<file path="config.mk">
export PLATFORM = asap7
export DESIGN_NAME = axi_burst_initiator
export DESIGN_NICKNAME = d
export VERILOG_FILES = /design/src/rtl/axi_burst_initiator.sv
export SDC_FILE = /design/constraint.sdc
export NUM_CORES = 1
export LEC_CHECK = 0
export BUFFER_PORTS_ARGS = -buffer_cell BUFx2_ASAP7_75t_R
export CORE_AREA = 1.2 1.2 19.5 19.7
export CORNER = BC
export CTS_CLUSTER_DIAMETER = 25
export DETAILED_ROUTE_END_ITERATION = 10
export DIE_AREA = 0 0 20.7 20.9
export PLACE_DENSITY = 0.75
export SYNTH_ARGS = -nofsm -noshare
export SYNTH_HDL_FRONTEND = slang
export SYNTH_SLANG_ARGS = --single-unit
export TNS_END_PERCENT = 1
</file>
<file path="constraint.sdc">
# times in ps, capacitances in fF
create_clock -name ACLK -period 710 [get_ports ACLK]
set_input_delay 71 -clock ACLK [delete_from_list [all_inputs] [get_ports ACLK]]
set_output_delay 71 -clock ACLK [all_outputs]
set_load 5 [all_outputs]
</file>
<file path="src/rtl/axi_burst_initiator.sv">
// axi_burst_initiator
//   AXI4 master-side traffic initiator. Takes one command at a time (write or
//   read INCR burst, 1..16 beats). Write data is cmd_seed + beat index, and
//   read data is checked against the same pattern. Each command ends with one
//   completion on the rsp_* handshake.
//
// Ports
//   ACLK, ARESET          clock, asynchronous active-high reset
//   cmd_*                 command handshake and fields (write/addr/len/id/seed)
//   rsp_*                 completion handshake, worst response, read-data
//                         error count, protocol-error flag
//   M_AW*, M_W*, M_B*     AXI write address / data / response channels
//   M_AR*, M_R*           AXI read address / data channels
//   M_Ax{LOCK,CACHE,PROT,QOS,REGION,USER}   tied to zero
//
// state  | meaning
// IDLE   | waiting for a command (cmd_ready high)
// WR     | AW and W bursts in flight, independent handshakes
// WRESP  | waiting for the B response
// RADDR  | AR held until accepted
// RDATA  | accepting and checking R beats until RLAST
// RESP   | completion presented until rsp_ready
module axi_burst_initiator #(
    parameter int ID_WIDTH   = 4,
    parameter int ADDR_WIDTH = 32,
    parameter int DATA_WIDTH = 32,
    parameter int LEN_WIDTH  = 4
) (
    input  logic                    ACLK,
    input  logic                    ARESET,

    input  logic                    cmd_valid,
    output logic                    cmd_ready,
    input  logic                    cmd_write,
    input  logic [ADDR_WIDTH-1:0]   cmd_addr,
    input  logic [LEN_WIDTH-1:0]    cmd_len,
    input  logic [ID_WIDTH-1:0]     cmd_id,
    input  logic [DATA_WIDTH-1:0]   cmd_seed,

    output logic                    rsp_valid,
    input  logic                    rsp_ready,
    output logic [1:0]              rsp_resp,
    output logic [4:0]              rsp_errs,
    output logic                    rsp_proto_err,

    output logic [ID_WIDTH-1:0]     M_AWID,
    output logic [ADDR_WIDTH-1:0]   M_AWADDR,
    output logic [7:0]              M_AWLEN,
    output logic [2:0]              M_AWSIZE,
    output logic [1:0]              M_AWBURST,
    output logic                    M_AWLOCK,
    output logic [3:0]              M_AWCACHE,
    output logic [2:0]              M_AWPROT,
    output logic [3:0]              M_AWQOS,
    output logic [3:0]              M_AWREGION,
    output logic                    M_AWUSER,
    output logic                    M_AWVALID,
    input  logic                    M_AWREADY,

    output logic [DATA_WIDTH-1:0]   M_WDATA,
    output logic [DATA_WIDTH/8-1:0] M_WSTRB,
    output logic                    M_WLAST,
    output logic                    M_WVALID,
    input  logic                    M_WREADY,

    input  logic [ID_WIDTH-1:0]     M_BID,
    input  logic [1:0]              M_BRESP,
    input  logic                    M_BVALID,
    output logic                    M_BREADY,

    output logic [ID_WIDTH-1:0]     M_ARID,
    output logic [ADDR_WIDTH-1:0]   M_ARADDR,
    output logic [7:0]              M_ARLEN,
    output logic [2:0]              M_ARSIZE,
    output logic [1:0]              M_ARBURST,
    output logic                    M_ARLOCK,
    output logic [3:0]              M_ARCACHE,
    output logic [2:0]              M_ARPROT,
    output logic [3:0]              M_ARQOS,
    output logic [3:0]              M_ARREGION,
    output logic                    M_ARUSER,
    output logic                    M_ARVALID,
    input  logic                    M_ARREADY,

    input  logic [ID_WIDTH-1:0]     M_RID,
    input  logic [DATA_WIDTH-1:0]   M_RDATA,
    input  logic [1:0]              M_RRESP,
    input  logic                    M_RLAST,
    input  logic                    M_RVALID,
    output logic                    M_RREADY
);

    localparam int BYTES = DATA_WIDTH / 8;
    localparam int SIZE  = $clog2(BYTES);

    typedef enum logic [2:0] {
        S_IDLE, S_WR, S_WRESP, S_RADDR, S_RDATA, S_RESP
    } state_t;

    state_t                 state;
    logic [ID_WIDTH-1:0]    cmd_id_q;
    logic [LEN_WIDTH-1:0]   cmd_len_q;
    logic [DATA_WIDTH-1:0]  cmd_seed_q;
    logic [7:0]             beat;
    logic                   aw_done;
    logic                   w_done;

    logic [ADDR_WIDTH-1:0]  addr_al;
    logic [31:0]            end_off;
    logic                   crosses_4k;
    logic                   aw_hs, w_hs, b_hs, ar_hs, r_hs;
    logic [DATA_WIDTH-1:0]  r_expect;

    assign M_AWSIZE   = 3'(SIZE);
    assign M_AWBURST  = 2'b01;
    assign M_AWLOCK   = 1'b0;
    assign M_AWCACHE  = 4'd0;
    assign M_AWPROT   = 3'd0;
    assign M_AWQOS    = 4'd0;
    assign M_AWREGION = 4'd0;
    assign M_AWUSER   = 1'b0;
    assign M_ARSIZE   = 3'(SIZE);
    assign M_ARBURST  = 2'b01;
    assign M_ARLOCK   = 1'b0;
    assign M_ARCACHE  = 4'd0;
    assign M_ARPROT   = 3'd0;
    assign M_ARQOS    = 4'd0;
    assign M_ARREGION = 4'd0;
    assign M_ARUSER   = 1'b0;

    assign cmd_ready = (state == S_IDLE) && !ARESET;

    // Start address is forced onto a beat boundary; the burst must end
    // at or before the next 4 KB page boundary.
    assign addr_al    = cmd_addr & ~ADDR_WIDTH'(BYTES - 1);
    assign end_off    = 32'(addr_al[11:0]) + ((32'(cmd_len) + 32'd1) << SIZE);
    assign crosses_4k = end_off > 32'd4096;

    assign aw_hs    = M_AWVALID && M_AWREADY;
    assign w_hs     = M_WVALID && M_WREADY;
    assign b_hs     = M_BVALID && M_BREADY;
    assign ar_hs    = M_ARVALID && M_ARREADY;
    assign r_hs     = M_RVALID && M_RREADY;
    assign r_expect = cmd_seed_q + DATA_WIDTH'(beat);

    always_ff @(posedge ACLK or posedge ARESET) begin
        if (ARESET) begin
            state         <= S_IDLE;
            cmd_id_q      <= '0;
            cmd_len_q     <= '0;
            cmd_seed_q    <= '0;
            beat          <= '0;
            aw_done       <= 1'b0;
            w_done        <= 1'b0;
            rsp_valid     <= 1'b0;
            rsp_resp      <= 2'b00;
            rsp_errs      <= 5'd0;
            rsp_proto_err <= 1'b0;
            M_AWID        <= '0;
            M_AWADDR      <= '0;
            M_AWLEN       <= 8'd0;
            M_AWVALID     <= 1'b0;
            M_WDATA       <= '0;
            M_WSTRB       <= '0;
            M_WLAST       <= 1'b0;
            M_WVALID      <= 1'b0;
            M_BREADY      <= 1'b0;
            M_ARID        <= '0;
            M_ARADDR      <= '0;
            M_ARLEN       <= 8'd0;
            M_ARVALID     <= 1'b0;
            M_RREADY      <= 1'b0;
        end else begin
            case (state)
                S_IDLE: begin
                    if (cmd_valid && cmd_ready) begin
                        cmd_id_q      <= cmd_id;
                        cmd_len_q     <= cmd_len;
                        cmd_seed_q    <= cmd_seed;
                        beat          <= 8'd0;
                        aw_done       <= 1'b0;
                        w_done        <= 1'b0;
                        rsp_errs      <= 5'd0;
                        if (crosses_4k) begin
                            rsp_resp      <= 2'b10;
                            rsp_proto_err <= 1'b1;
                            rsp_valid     <= 1'b1;
                            state         <= S_RESP;
                        end else begin
                            rsp_resp      <= 2'b00;
                            rsp_proto_err <= 1'b0;
                            if (cmd_write) begin
                                M_AWID    <= cmd_id;
                                M_AWADDR  <= addr_al;
                                M_AWLEN   <= 8'(cmd_len);
                                M_AWVALID <= 1'b1;
                                M_WDATA   <= cmd_seed;
                                M_WSTRB   <= '1;
                                M_WLAST   <= (cmd_len == '0);
                                M_WVALID  <= 1'b1;
                                state     <= S_WR;
                            end else begin
                                M_ARID    <= cmd_id;
                                M_ARADDR  <= addr_al;
                                M_ARLEN   <= 8'(cmd_len);
                                M_ARVALID <= 1'b1;
                                state     <= S_RADDR;
                            end
                        end
                    end
                end

                S_WR: begin
                    if (aw_hs) begin
                        M_AWVALID <= 1'b0;
                        aw_done   <= 1'b1;
                    end
                    if (w_hs) begin
                        if (M_WLAST) begin
                            M_WVALID <= 1'b0;
                            w_done   <= 1'b1;
                        end else begin
                            M_WDATA <= M_WDATA + 1'b1;
                            beat    <= beat + 8'd1;
                            M_WLAST <= ((beat + 8'd1) == 8'(cmd_len_q));
                        end
                    end
                    // Either handshake may be the later one, or both may land together.
                    if ((aw_done || aw_hs) && (w_done || (w_hs && M_WLAST))) begin
                        M_BREADY <= 1'b1;
                        state    <= S_WRESP;
                    end
                end

                S_WRESP: begin
                    if (b_hs) begin
                        M_BREADY  <= 1'b0;
                        rsp_resp  <= M_BRESP;
                        if (M_BID != cmd_id_q)
                            rsp_proto_err <= 1'b1;
                        rsp_valid <= 1'b1;
                        state     <= S_RESP;
                    end
                end

                S_RADDR: begin
                    if (ar_hs) begin
                        M_ARVALID <= 1'b0;
                        M_RREADY  <= 1'b1;
                        state     <= S_RDATA;
                    end
                end

                S_RDATA: begin
                    if (r_hs) begin
                        beat <= beat + 8'd1;
                        if ((M_RDATA != r_expect) && (rsp_errs != 5'd31))
                            rsp_errs <= rsp_errs + 5'd1;
                        if (M_RID != cmd_id_q)
                            rsp_proto_err <= 1'b1;
                        if (M_RRESP > rsp_resp)
                            rsp_resp <= M_RRESP;
                        if (M_RLAST) begin
                            if (beat != 8'(cmd_len_q))
                                rsp_proto_err <= 1'b1;
                            M_RREADY  <= 1'b0;
                            rsp_valid <= 1'b1;
                            state     <= S_RESP;
                        end
                    end
                end

                S_RESP: begin
                    if (rsp_ready) begin
                        rsp_valid <= 1'b0;
                        state     <= S_IDLE;
                    end
                end

                default: state <= S_IDLE;
            endcase
        end
    end

endmodule

</file>
# Yosys cells after proc, flatten, opt, wreduce, memory -nomap -nowiden
# Index checks and enable logic that the tools add are counted.
[classes] add_sub_neg=6 magnitude_cmp=2 n_eq_ne=29 mux=79 bitwise=2 n_reduce_logical=41
[ops] cell="2-to-1 mux 32 bit" count=5
[ops] cell="case mux 32 bit (2 select lines)" count=1
[ops] cell="2-to-1 mux 1 bit" count=38
[ops] cell="inequality test 2 bit (second input constant)" count=17
[ops] cell="adder 32 x 1 -> 32 bit (second input constant)" count=1
[ops] cell="adder 32 x 8 -> 32 bit" count=1
[ops] cell="2-to-1 mux 8 bit" count=4
[ops] cell="inequality test 32 bit" count=1
[ops] cell="AND reduction 5 bit" count=6
[ops] cell="2-to-1 mux 3 bit" count=8
[ops] cell="case mux 8 bit (3 select lines)" count=1
[ops] cell="AND reduction 4 bit" count=5
[ops] cell="case mux 3 bit (6 select lines)" count=1
[ops] cell="case mux 1 bit (2 select lines)" count=8
[ops] cell="2-to-1 mux 5 bit" count=3
[ops] cell="AND reduction 7 bit" count=2
[ops] cell="adder 12 x 7 -> 13 bit" count=1
[ops] cell="greater-than comparator 13 bit (second input constant)" count=1
[ops] cell="2-to-1 mux 2 bit" count=6
[ops] cell="AND reduction 6 bit" count=2
[ops] cell="logical AND 1 bit" count=10
[ops] cell="case mux 5 bit (2 select lines)" count=1
[ops] cell="nonzero test 2 bit" count=5
[ops] cell="adder 8 x 1 -> 8 bit (second input constant)" count=1
[ops] cell="23 further kinds" count=30
[word_totals] regBits=177 inputBits=127 output_inout_bits=184 wordCells=184

# Longest topological paths before layout
# Gate-level depths: netlist of the first run.
[logic_depth] ltp_word=6 ltp_mapped=15 mapped_depth_nobuf=12

# Worst setup path before layout of the first run
# No wires, ideal clock.
[synth_path] path_kind="input port to flip-flop" start="in ARESET" end="reg M_AWADDR[10]" arrival_ps=658.5 path_slack_ps=36.8 cell_stages=8 cell_sequence="INVx1 -> AND2x2 -> NAND2x1 -> OR3x1 -> BUFx2 -> BUFx2 -> BUFx2 -> OA21x2"
[synth_between] elab_chain_cells=4
[synth_lines] element="from (decl)" line="30" rtl="input logic ARESET,"
[synth_lines] element="logical NOT 1 bit (no line)"
[synth_lines] element="logical AND 1 bit" line="131" rtl="assign cmd_ready = (state == S_IDLE) && !ARESET;"
[synth_lines] element="via cmd_ready" line="33" rtl="output logic cmd_ready,"
[synth_lines] element="logical AND 1 bit" line="176" rtl="if (cmd_valid && cmd_ready) begin"
[synth_lines] element="AND reduction 4 bit (no line)"
[synth_lines] element="to (signal assigned)" line="194" rtl="M_AWADDR <= addr_al;"
[synth_lines] element="to (decl)" line="47" rtl="output logic [ADDR_WIDTH-1:0] M_AWADDR,"
# The timed path passes the listed nets, and every way through them passes these cells.
# A chain may end at the register's enable or synchronous reset.

# Worst setup path after layout of the first run
[layout_path] start="reg M_WDATA[0]" end="reg M_WDATA[29]"
[layout_between] elab_chain_cells=4
[layout_lines] element="from (decl)" line="60" rtl="output logic [DATA_WIDTH-1:0] M_WDATA,"
[layout_lines] element="from (signal assigned)" line="197" rtl="M_WDATA <= cmd_seed;"
[layout_lines] element="from (signal assigned)" line="223" rtl="M_WDATA <= M_WDATA + 1'b1;"
[layout_lines] element="adder 32 x 1 -> 32 bit" line="223"
[layout_lines] element="2-to-1 mux 32 bit" line="219" rtl="if (M_WLAST) begin"
[layout_lines] element="2-to-1 mux 32 bit" line="218" rtl="if (w_hs) begin"
[layout_lines] element="case mux 32 bit (2 select lines)" line="174" rtl="case (state)"
# Every way passes these cells. The select of a mux whose other input is x is not followed.

==> results of run 1 <==
## kinds of logic after synthesis
group / share of synthesized area (%)
buf+inv: 9.79
simple gates: 20.0
other cells: 0.0529
compound gates: 22.3
fa+ha+maj: 0.441
flops: 40.6
xor+xnor: 6.88
## layout by cell type (no fill, tap or decap), types with 10 or more instances in the layout
cell and instances:
AOI21x1 11, OA211x2 10, OAI21x1 44, AO21x1 53
OR5x1 12, NAND2x1 132, XNOR2x2 38, OR4x1 27
OA21x2 164, TIEHIx1 181, AND2x2 21, AND3x1 21
AOI22x1 22, BUFx2 252, NOR2x1 23, DFFASRHQNx1 177
INVx1 150, BUFx10 16, OR3x1 60, XOR2x2 33
TIELOx1 52, OR2x2 39
## routing by layer
| layer | global-route usage (%) | wire length [µm] | vias up |
|---|---|---|---|
| M1 | - | - | 4588 |
| M6 | 0 | 0 | 0 |
| M3 | 19.8 | 1730 | 925 |
| M7 | 0 | 0 | - |
| M5 | 3.60 | 213 | 0 |
| M2 | 23.7 | 1350 | 6682 |
| M4 | 5.27 | 530 | 200 |
## per-stage QoR
stage	util, %	cell area, µm²	hold slack, ps	setup WS, ps	std cells
finish	59.2	196	17.8	281	1759
CTS	59.2	196	16.4	286	1759
global route	59.2	196	14.6	273	1759
floorplan	-	176	36.0	36.8	1465
detailed placement	57.2	189	37.5	274	1727
global placement	57.2	189	37.3	276	1727
## critical path, delay by kind of cell (launching register included)
family | cells | cell delay, ps
AND/OR/NAND/NOR | 8 | 324
flip-flops | 1 | 56
AO/OA/AOI/OAI | 2 | 27
## power breakdown
group          total [mW]  switching [mW]  internal (mW)
Clock               0.328           0.171          0.158
Combinational        1.39           0.713          0.672
Sequential          0.837           0.208          0.629
Total                2.55            1.09           1.46
## area by class of cell
cell class	count	area [µm²]
Clock inverter	14	3.02
Clock buffer	18	3.54
Inverter	151	6.63
Tie cell	233	10.2
Fill cell	1747	135
Timing Repair Buffer	259	19.0
Tap cell	134	3.91
Multi-Input combinational cell	773	82.1
Sequential cell	177	67.1
## path summary, 6_finish.rpt
path | slack [ps] | start | depth (start not counted) | to
max | 281 | M_WDATA[0] | 10 | M_WDATA[29]
max reg2reg | 281 | M_WDATA[0] | 10 | M_WDATA[29]
min reg2reg | 38 | M_WSTRB[0] | 1 | M_WSTRB[0]
min | 18 | cmd_addr[15] | 2 | M_AWADDR[15]
min in group asynchronous | 35 | ARESET | 3 | M_WVALID
max in group asynchronous | 551 | ARESET | 4 | M_ARADDR[21]
## sequential cells by signal, summed over array words and instances (netlist names), 2 cells and up
name / flops
rsp_resp: 2
M_ARLEN: 4
state: 3
M_ARADDR: 30
M_WDATA: 32
M_AWID: 4
rsp_errs: 5
cmd_id_q: 4
beat: 8
cmd_seed_q: 32
M_AWADDR: 30
M_ARID: 4
M_AWLEN: 4
cmd_len_q: 4
==> impl_metrics.tcl, run 1 <==
set metrics [dict create \
    status "finished clean" \
    ios 311 \
    ant_nets 0 \
    syn_to_final_growth_pct 18.2 \
    synth-async-reset-ratio_pct 100 \
    finalCriticalPeriod_ps 429 \
    drv_slew 0 \
    synthCells 1234 \
    drc 0 \
    syn_avg_cell_area_um2 0.134 \
    die-width_um 20.7 \
    num_antenna_cells 0 \
    cts_sinks 177 \
    num-nets-final 1740 \
    place_congestion 0.584 \
    total_power_mw 2.55 \
    postCtsHoldBufs 0 \
    worstHoldPathType "input port to flip-flop" \
    htree_levels 4 \
    powerDensity_nw_per_um2 13000 \
    synth-seq-cells 177 \
    ys.warnings.count 1 \
    slowest_delay_ps 56 \
    tns_ps 0 \
    period_share_pct 60.5 \
    fp.dieH_um 20.9 \
    syn-cell-area_um2 165 \
    worstPathRequired_ps 758 \
    yosysMostFrequentCell "DFFASRHQNx1" \
    max-cap-violations 0 \
    ys.flop_type "DFFASRHQNx1" \
    clk_latency_ps 66 \
    via_count 12400 \
    dp_hpwl_um 2970 \
    synth_area_leaders "DFFASRHQNx1 41%, OA21x2 10%, NAND2x1 7.0%" \
    grt_pass1_vias 11500 \
    cts_tree "built" \
    ir_drop_mv 3.86 \
    port_buffers 252 \
    grt_pass1_wl_um 5930 \
    cts_made_buffers 17 \
    ctsResizeCount 0 \
    slew_headroom_pct 23.3 \
    root_buffer "BUFx4" \
    leakage_nw 106 \
    cp_common_cell "OR5x1" \
    arrival_ps 477 \
    avgRoutedWirePerCell_um 2.18 \
    slowest_stage "DFFASRHQNx1" \
    num_rows 67 \
    synth_top_area_share_pct 40.6 \
    synth.yosys.seq_area_share_pct 40.6 \
    vias_per_cell 7.05 \
    crit_chain "OR5x1, OR5x2, OR5x1, OR5x1, OR4x2, OR3x2, OR3x1, OR2x2, AO21x1, AOI22x1" \
    gr-usage-all-layers_pct 10.6 \
    dieArea_um2 433 \
    path_clk_slew_ps 18 \
    drt_iter0_markers 347 \
    drive_above_1_share_pct 37.8 \
    tightest_slew_ps 245 \
    setup_viol 0 \
    crit_path_max_fanout 9 \
    synth.top_cells.by_count "177 x DFFASRHQNx1, 164 x OA21x2, 151 x INVx1, 133 x NAND2x1, 128 x BUFx2" \
    critPathKind "flip-flop to flip-flop" \
    clock.fmax_ghz 2.33 \
    routed_wirelength_um 3830 \
    grt_start_max_net_pins 110 \
    rsz0062_at_grt "false" \
    postCtsSetupBuffers 0 \
    ys_types 40 \
    dr.pass1.iters 4 \
    fin_skew_ps 5.14 \
    endpoint_kind "flip-flop" \
    startpoint_type "flip-flop" \
    hold_violations 0 \
    start_util_pct 50.1 \
    overflow 0 \
    core-area_um2 330 \
    clock_path_buffers 2 \
    synth.largest_area_cell "DFFASRHQNx1" \
]
(Power assumes the default switching activity.)
==> inputs of run 2 (changes only) <==
--- a/config.mk
+++ b/config.mk
@@ -11,7 +11,7 @@
 export CTS_CLUSTER_DIAMETER = 25
 export DETAILED_ROUTE_END_ITERATION = 10
 export DIE_AREA = 0 0 20.7 20.9
-export PLACE_DENSITY = 0.75
+export PLACE_DENSITY = 0.78
 export SYNTH_ARGS = -nofsm -noshare
 export SYNTH_HDL_FRONTEND = slang
 export SYNTH_SLANG_ARGS = --single-unit
==> constraint.sdc (replaced) <==
# times in ps, capacitances in fF
create_clock -name ACLK -period 395 [get_ports ACLK]
set_input_delay 39.5 -clock ACLK [delete_from_list [all_inputs] [get_ports ACLK]]
set_output_delay 39.5 -clock ACLK [all_outputs]
set_load 5 [all_outputs]
==> run 2 against run 1 <==
Compared with the run above:
- combinational power up 86%
- worst hold slack got worse by 16 ps
- die area did not move
- final area up 4.9%
- via count rose by 6.7%
- register-to-register slack worse by 260 ps
- worst setup slack got worse by 260 ps
- wire length increased by 3.8%
- final cell count rose by 6.9%
- sequential cell count unchanged
- largest power group unchanged
- core utilization is 2.9 points higher
- clock skew decreased by 0.78 ps
==> impl_metrics.tcl, run 2 (same netlist as run 1, synthesis figures left out) <==
set metrics [dict create \
    cts_sinks 177 \
    num-nets-final 1861 \
    core-area_um2 330 \
    r2r_start "M_WDATA[4]" \
    n_fill_cell 1653 \
    place_congestion 0.600 \
    tightest_slew_ps 278 \
    grt_pass1_vias 12200 \
    layout_commonest_cell "BUFx2" \
    fin_util_pct 62.1 \
    root_buffer "BUFx4" \
    path_clk_slew_ps 16 \
    seq_area_um2 67.1 \
    grt_start_max_net_pins 114 \
    port_buffers 252 \
    reg2reg_slack_ps 20 \
    min_to "rsp_resp[0]" \
    path_buf_inv 0 \
    worstHoldPathType "input port to flip-flop" \
    dp_hpwl_um 3020 \
    status "finished clean" \
    syn_to_final_growth_pct 24.1 \
    hold_depth 4 \
    dieArea_um2 433 \
    postCtsHoldBufs 93 \
    endpoint_kind "flip-flop" \
    max-cap-violations 0 \
    crit_family "simple AND/OR/NAND/NOR gates" \
    timing.hold.ws_ps 1.96 \
    num_rows 67 \
    drt_iter0_markers 361 \
    avgRoutedWirePerCell_um 2.11 \
    min_from "M_RRESP[0]" \
    multi_input_area_um2 82.1 \
    setup_viol 0 \
    rsz0062_at_grt "false" \
    clock_path_buffers 2 \
    startpoint_type "flip-flop" \
    ios 311 \
    grt_pass1_wl_um 6160 \
    ant_nets 0 \
    die-width_um 20.7 \
    leakage_nw 113 \
    num_antenna_cells 0 \
    reg_top3 "M_WDATA (32), cmd_seed_q (32)" \
    period_share_pct 95.0 \
    drv_slew 0 \
    powerDensity_nw_per_um2 22700 \
    dr.pass1.iters 4 \
    routed_wirelength_um 3970 \
    slowest_stage "OR5x2" \
    drive_above_1_share_pct 42.2 \
    timing.rr.end "M_WDATA[29]" \
    htree_levels 4 \
    crit_path_max_fanout 7 \
    start_util_pct 50.1 \
    layout_common_cells "353 x BUFx2, 181 x TIEHIx1, 177 x DFFASRHQNx1, 164 x OA21x2, 150 x INVx1" \
    worstPathRequired_ps 442 \
    fp.dieH_um 20.9 \
    cts_made_buffers 17 \
    ir_drop_mv 6.18 \
    clock.fmax_ghz 2.66 \
    ctsResizeCount 0 \
    crit_chain "OR5x1, OR5x2, OR5x1, OR5x1, OR4x2, OR3x2, OR3x1, OR2x2, AO21x1, AOI22x1" \
    vias_per_cell 7.03 \
    overflow 0 \
    r2r_cells 10 \
    tns_ps 0 \
    slew_headroom_pct 13.1 \
    drc 0 \
    clk_latency_ps 64 \
    slowest_delay_ps 49 \
    via_count 13200 \
    hold_violations 0 \
    postCtsSetupBuffers 0 \
    gr-usage-all-layers_pct 10.9 \
    fin_skew_ps 4.36 \
    total_power_mw 4.65 \
    arrival_ps 422 \
    finalCriticalPeriod_ps 375 \
    critPathKind "flip-flop to flip-flop" \
    cts_tree "built" \
    cp_common_cell "OR5x1" \
]
## run 2: where the power goes
part	leakage, nW	internal, mW	switching (mW)
combinational	86.9	1.24	1.34
sequential	21.7	1.13	0.347
clock	4.75	0.288	0.300
## run 2: layout make-up
cell class / count / area share (%)
clock buffer: 18 / 1.76
clock inverter: 14 / 1.58
inverter: 151 / 3.23
multi-input combinational: 773 / 40.0
sequential: 177 / 32.7
tap: 134 / 1.90
tie: 233 / 4.97
timing repair buffer: 380 / 13.8
## run 2: worst max-delay path by stage
stage,from,endpoint,slack [ps],depth (start not counted)
after floorplan,M_WDATA[1],M_WDATA[29],0.8,11
after global placement,M_WDATA[4],M_WDATA[29],29,10
after detailed placement,M_WDATA[4],M_WDATA[29],26,10
after CTS,M_WDATA[4],M_WDATA[29],21,10
after global routing,M_WDATA[4],M_WDATA[29],11,10
final,M_WDATA[4],M_WDATA[29],20,10
## run 2: stage by stage
stage               worst slack, ps  instances  cell area (µm²)
global route                   10.7       1880              205
finish                         19.7       1880              205
floorplan                     0.763       1465              176
CTS                            20.9       1872              205
global placement               28.7       1747              191
detailed placement             25.8       1747              191
## run 2: tightest hold or removal path: stages
cell and delay [ps]:
BUFx2 11, AO221x1 17, INVx1 6, AOI21x1 5
## run 2: metal layers
layer,GRT usage [%],vias up,routed length [µm]
M1,-,4829,-
M2,24.4,7107,1340
M3,21.4,1082,1880
M4,4.68,202,567
M5,3.30,0,183
M6,0,0,0
M7,0,-,0
==> inputs of run 3 (changes only) <==
--- a/config.mk
+++ b/config.mk
@@ -6,11 +6,12 @@
 export NUM_CORES = 1
 export LEC_CHECK = 0
 export BUFFER_PORTS_ARGS = -buffer_cell BUFx2_ASAP7_75t_R
-export CORE_AREA = 1.2 1.2 19.5 19.7
+export CORE_AREA = 0.5 0.5 18.8 19
 export CORNER = BC
 export CTS_CLUSTER_DIAMETER = 25
 export DETAILED_ROUTE_END_ITERATION = 10
-export DIE_AREA = 0 0 20.7 20.9
+export DIE_AREA = 0 0 19.3 19.5
+export HOLD_SLACK_MARGIN = 5.0
 export PLACE_DENSITY = 0.78
 export SYNTH_ARGS = -nofsm -noshare
 export SYNTH_HDL_FRONTEND = slang
==> run 3 against run 2 <==
Compared with the run above:
- sequential power hardly changed
- critical path depth stayed put
- wire length is 3.8% lower
- clock power hardly changed
- worst hold slack better by 6.4 ps
- worst setup slack worse by 3.6 ps
- count of clock-buffer cells in the layout is 1 higher
- first-iteration DRC count is 29% lower
- combinational power hardly changed
- largest cell class unchanged
==> impl_metrics.tcl, run 3 (same netlist as run 1, synthesis figures left out) <==
set metrics [dict create \
    ir_drop_mv 5.71 \
    start_util_pct 49.4 \
    slowest_delay_ps 51 \
    grt_pass1_wl_um 5960 \
    reg_top3 "M_WDATA (32), cmd_seed_q (32)" \
    dieArea_um2 376 \
    drt_iter0_markers 256 \
    powerDensity_nw_per_um2 22400 \
    max-cap-violations 0 \
    htree_levels 4 \
    hold_violations 0 \
    endpoint_kind "flip-flop" \
    place_congestion 0.590 \
    wl_m4_um 559 \
    critPathKind "flip-flop to flip-flop" \
    total_power_mw 4.67 \
    status "finished clean" \
    tightest_slew_ps 223 \
    via_count 13500 \
    num_antenna_cells 0 \
    overflow 0 \
    drv_slew 0 \
    postCtsSetupBuffers 0 \
    die-width_um 19.3 \
    routed_wirelength_um 3820 \
    root_buffer "BUFx4" \
    tns_ps 0 \
    ant_nets 0 \
    grt_pass1_vias 12300 \
    fin_skew_ps 4.99 \
    worstHoldPathType "input port to async pin" \
    period_share_pct 95.9 \
    gr-usage-all-layers_pct 12.2 \
    grt_start_max_net_pins 111 \
    vias_per_cell 6.99 \
    num_rows 68 \
    drc 0 \
    dp_hpwl_um 2740 \
    setup_viol 0 \
    layout_commonest_cell "BUFx2" \
    arrival_ps 427 \
    path_clk_slew_ps 14 \
    core-area_um2 335 \
    worstPathRequired_ps 444 \
    finalCriticalPeriod_ps 379 \
    num-nets-final 1911 \
    fp.dieH_um 19.5 \
    startpoint_type "flip-flop" \
    n_fill_cell 1624 \
    slew_headroom_pct 30.5 \
    dr.pass1.iters 4 \
    clock_path_buffers 2 \
    crit_path_max_fanout 7 \
    timing.rr.end "M_WDATA[29]" \
    r2r_start "M_WDATA[4]" \
    cts_tree "built" \
    slowest_stage "OR5x2" \
    r2r_cells 10 \
    clock.fmax_ghz 2.64 \
    leakage_nw 115 \
    rsz0062_at_grt "false" \
    wl_m2_um 1270 \
    layout_common_cells "404 x BUFx2, 181 x TIEHIx1, 177 x DFFASRHQNx1, 164 x OA21x2, 150 x INVx1" \
    syn_to_final_growth_pct 26.2 \
    crit_chain "OR5x1, OR5x2, OR5x1, OR5x1, OR4x2, OR3x2, OR3x1, OR2x2, AO21x1, AOI22x1" \
    avgRoutedWirePerCell_um 1.98 \
    cts_sinks 177 \
    wl_m3_um 1820 \
    clk_latency_ps 65 \
    cts_made_buffers 17 \
    ios 311 \
    port_buffers 252 \
    reg2reg_slack_ps 16 \
    drive_above_1_share_pct 43.7 \
    cp_common_cell "OR5x1" \
]
run 3: how the worst max path moves through the flow:
stage,from,end,slack (ps),depth (start not counted)
global route,M_WDATA[3],M_WDATA[29],8,10
CTS,M_WDATA[3],M_WDATA[29],18,10
floorplan,M_WDATA[1],M_WDATA[29],0.8,11
global placement,M_WDATA[3],M_WDATA[29],25,10
detailed placement,M_WDATA[4],M_WDATA[29],23,10
finish,M_WDATA[4],M_WDATA[29],16,10
run 3: critical path, delay by kind of cell, from the launching register on:
family	cells	cell delay [ps]
flip-flops	1	43
AO/OA/AOI/OAI	2	27
AND/OR/NAND/NOR	8	291
run 3: cell type report:
class,count,area (µm²),area share (%)
clock inverters,12,2.83,1.36
flip-flops and latches,177,67.1,32.2
repair buffers,430,32.1,15.4
clock buffers,19,3.78,1.81
multi-input cells,773,82.1,39.4
tie cells,233,10.2,4.88
inverters,151,6.63,3.18
well taps,136,3.97,1.90
run 3: repair_timing:
| item | CTS | global route |
|---|---|---|
| endpoints found under the hold margin | 144 | 15 |
| gates resized for setup | 0 | 0 |
| hold buffers | 150 | 2 |
run 3: report_power, final:
| group | switching (mW) | internal [mW] |
|---|---|---|
| Combinational | 1.34 | 1.26 |
| Clock | 0.294 | 0.295 |
| Sequential | 0.342 | 1.13 |
| Total | 1.98 | 2.69 |
run 3: through the flow:
stage / instance area (µm²) / setup WS (ps) / instances / utilization (%) / hold WS, ps
floorplan: 176 / 0.763 / 1465 / - / 36.0
global placement: 191 / 24.8 / 1748 / 57.0 / 37.3
detailed placement: 191 / 22.6 / 1748 / 57.0 / 37.3
CTS: 209 / 18.4 / 1929 / 62.2 / 5.47
global route: 209 / 8.15 / 1931 / 62.3 / 5.52
finish: 209 / 16.1 / 1931 / 62.3 / 8.32
run 3: metal layers:
metal	part of all wire, %	GRT usage, %	vias up
M2	33	28.5	7225
M7	0	0	-
M1	-	-	4928
M3	48	23.5	1130
M4	15	4.82	213
M6	0	0	0
M5	4.4	3.63	0
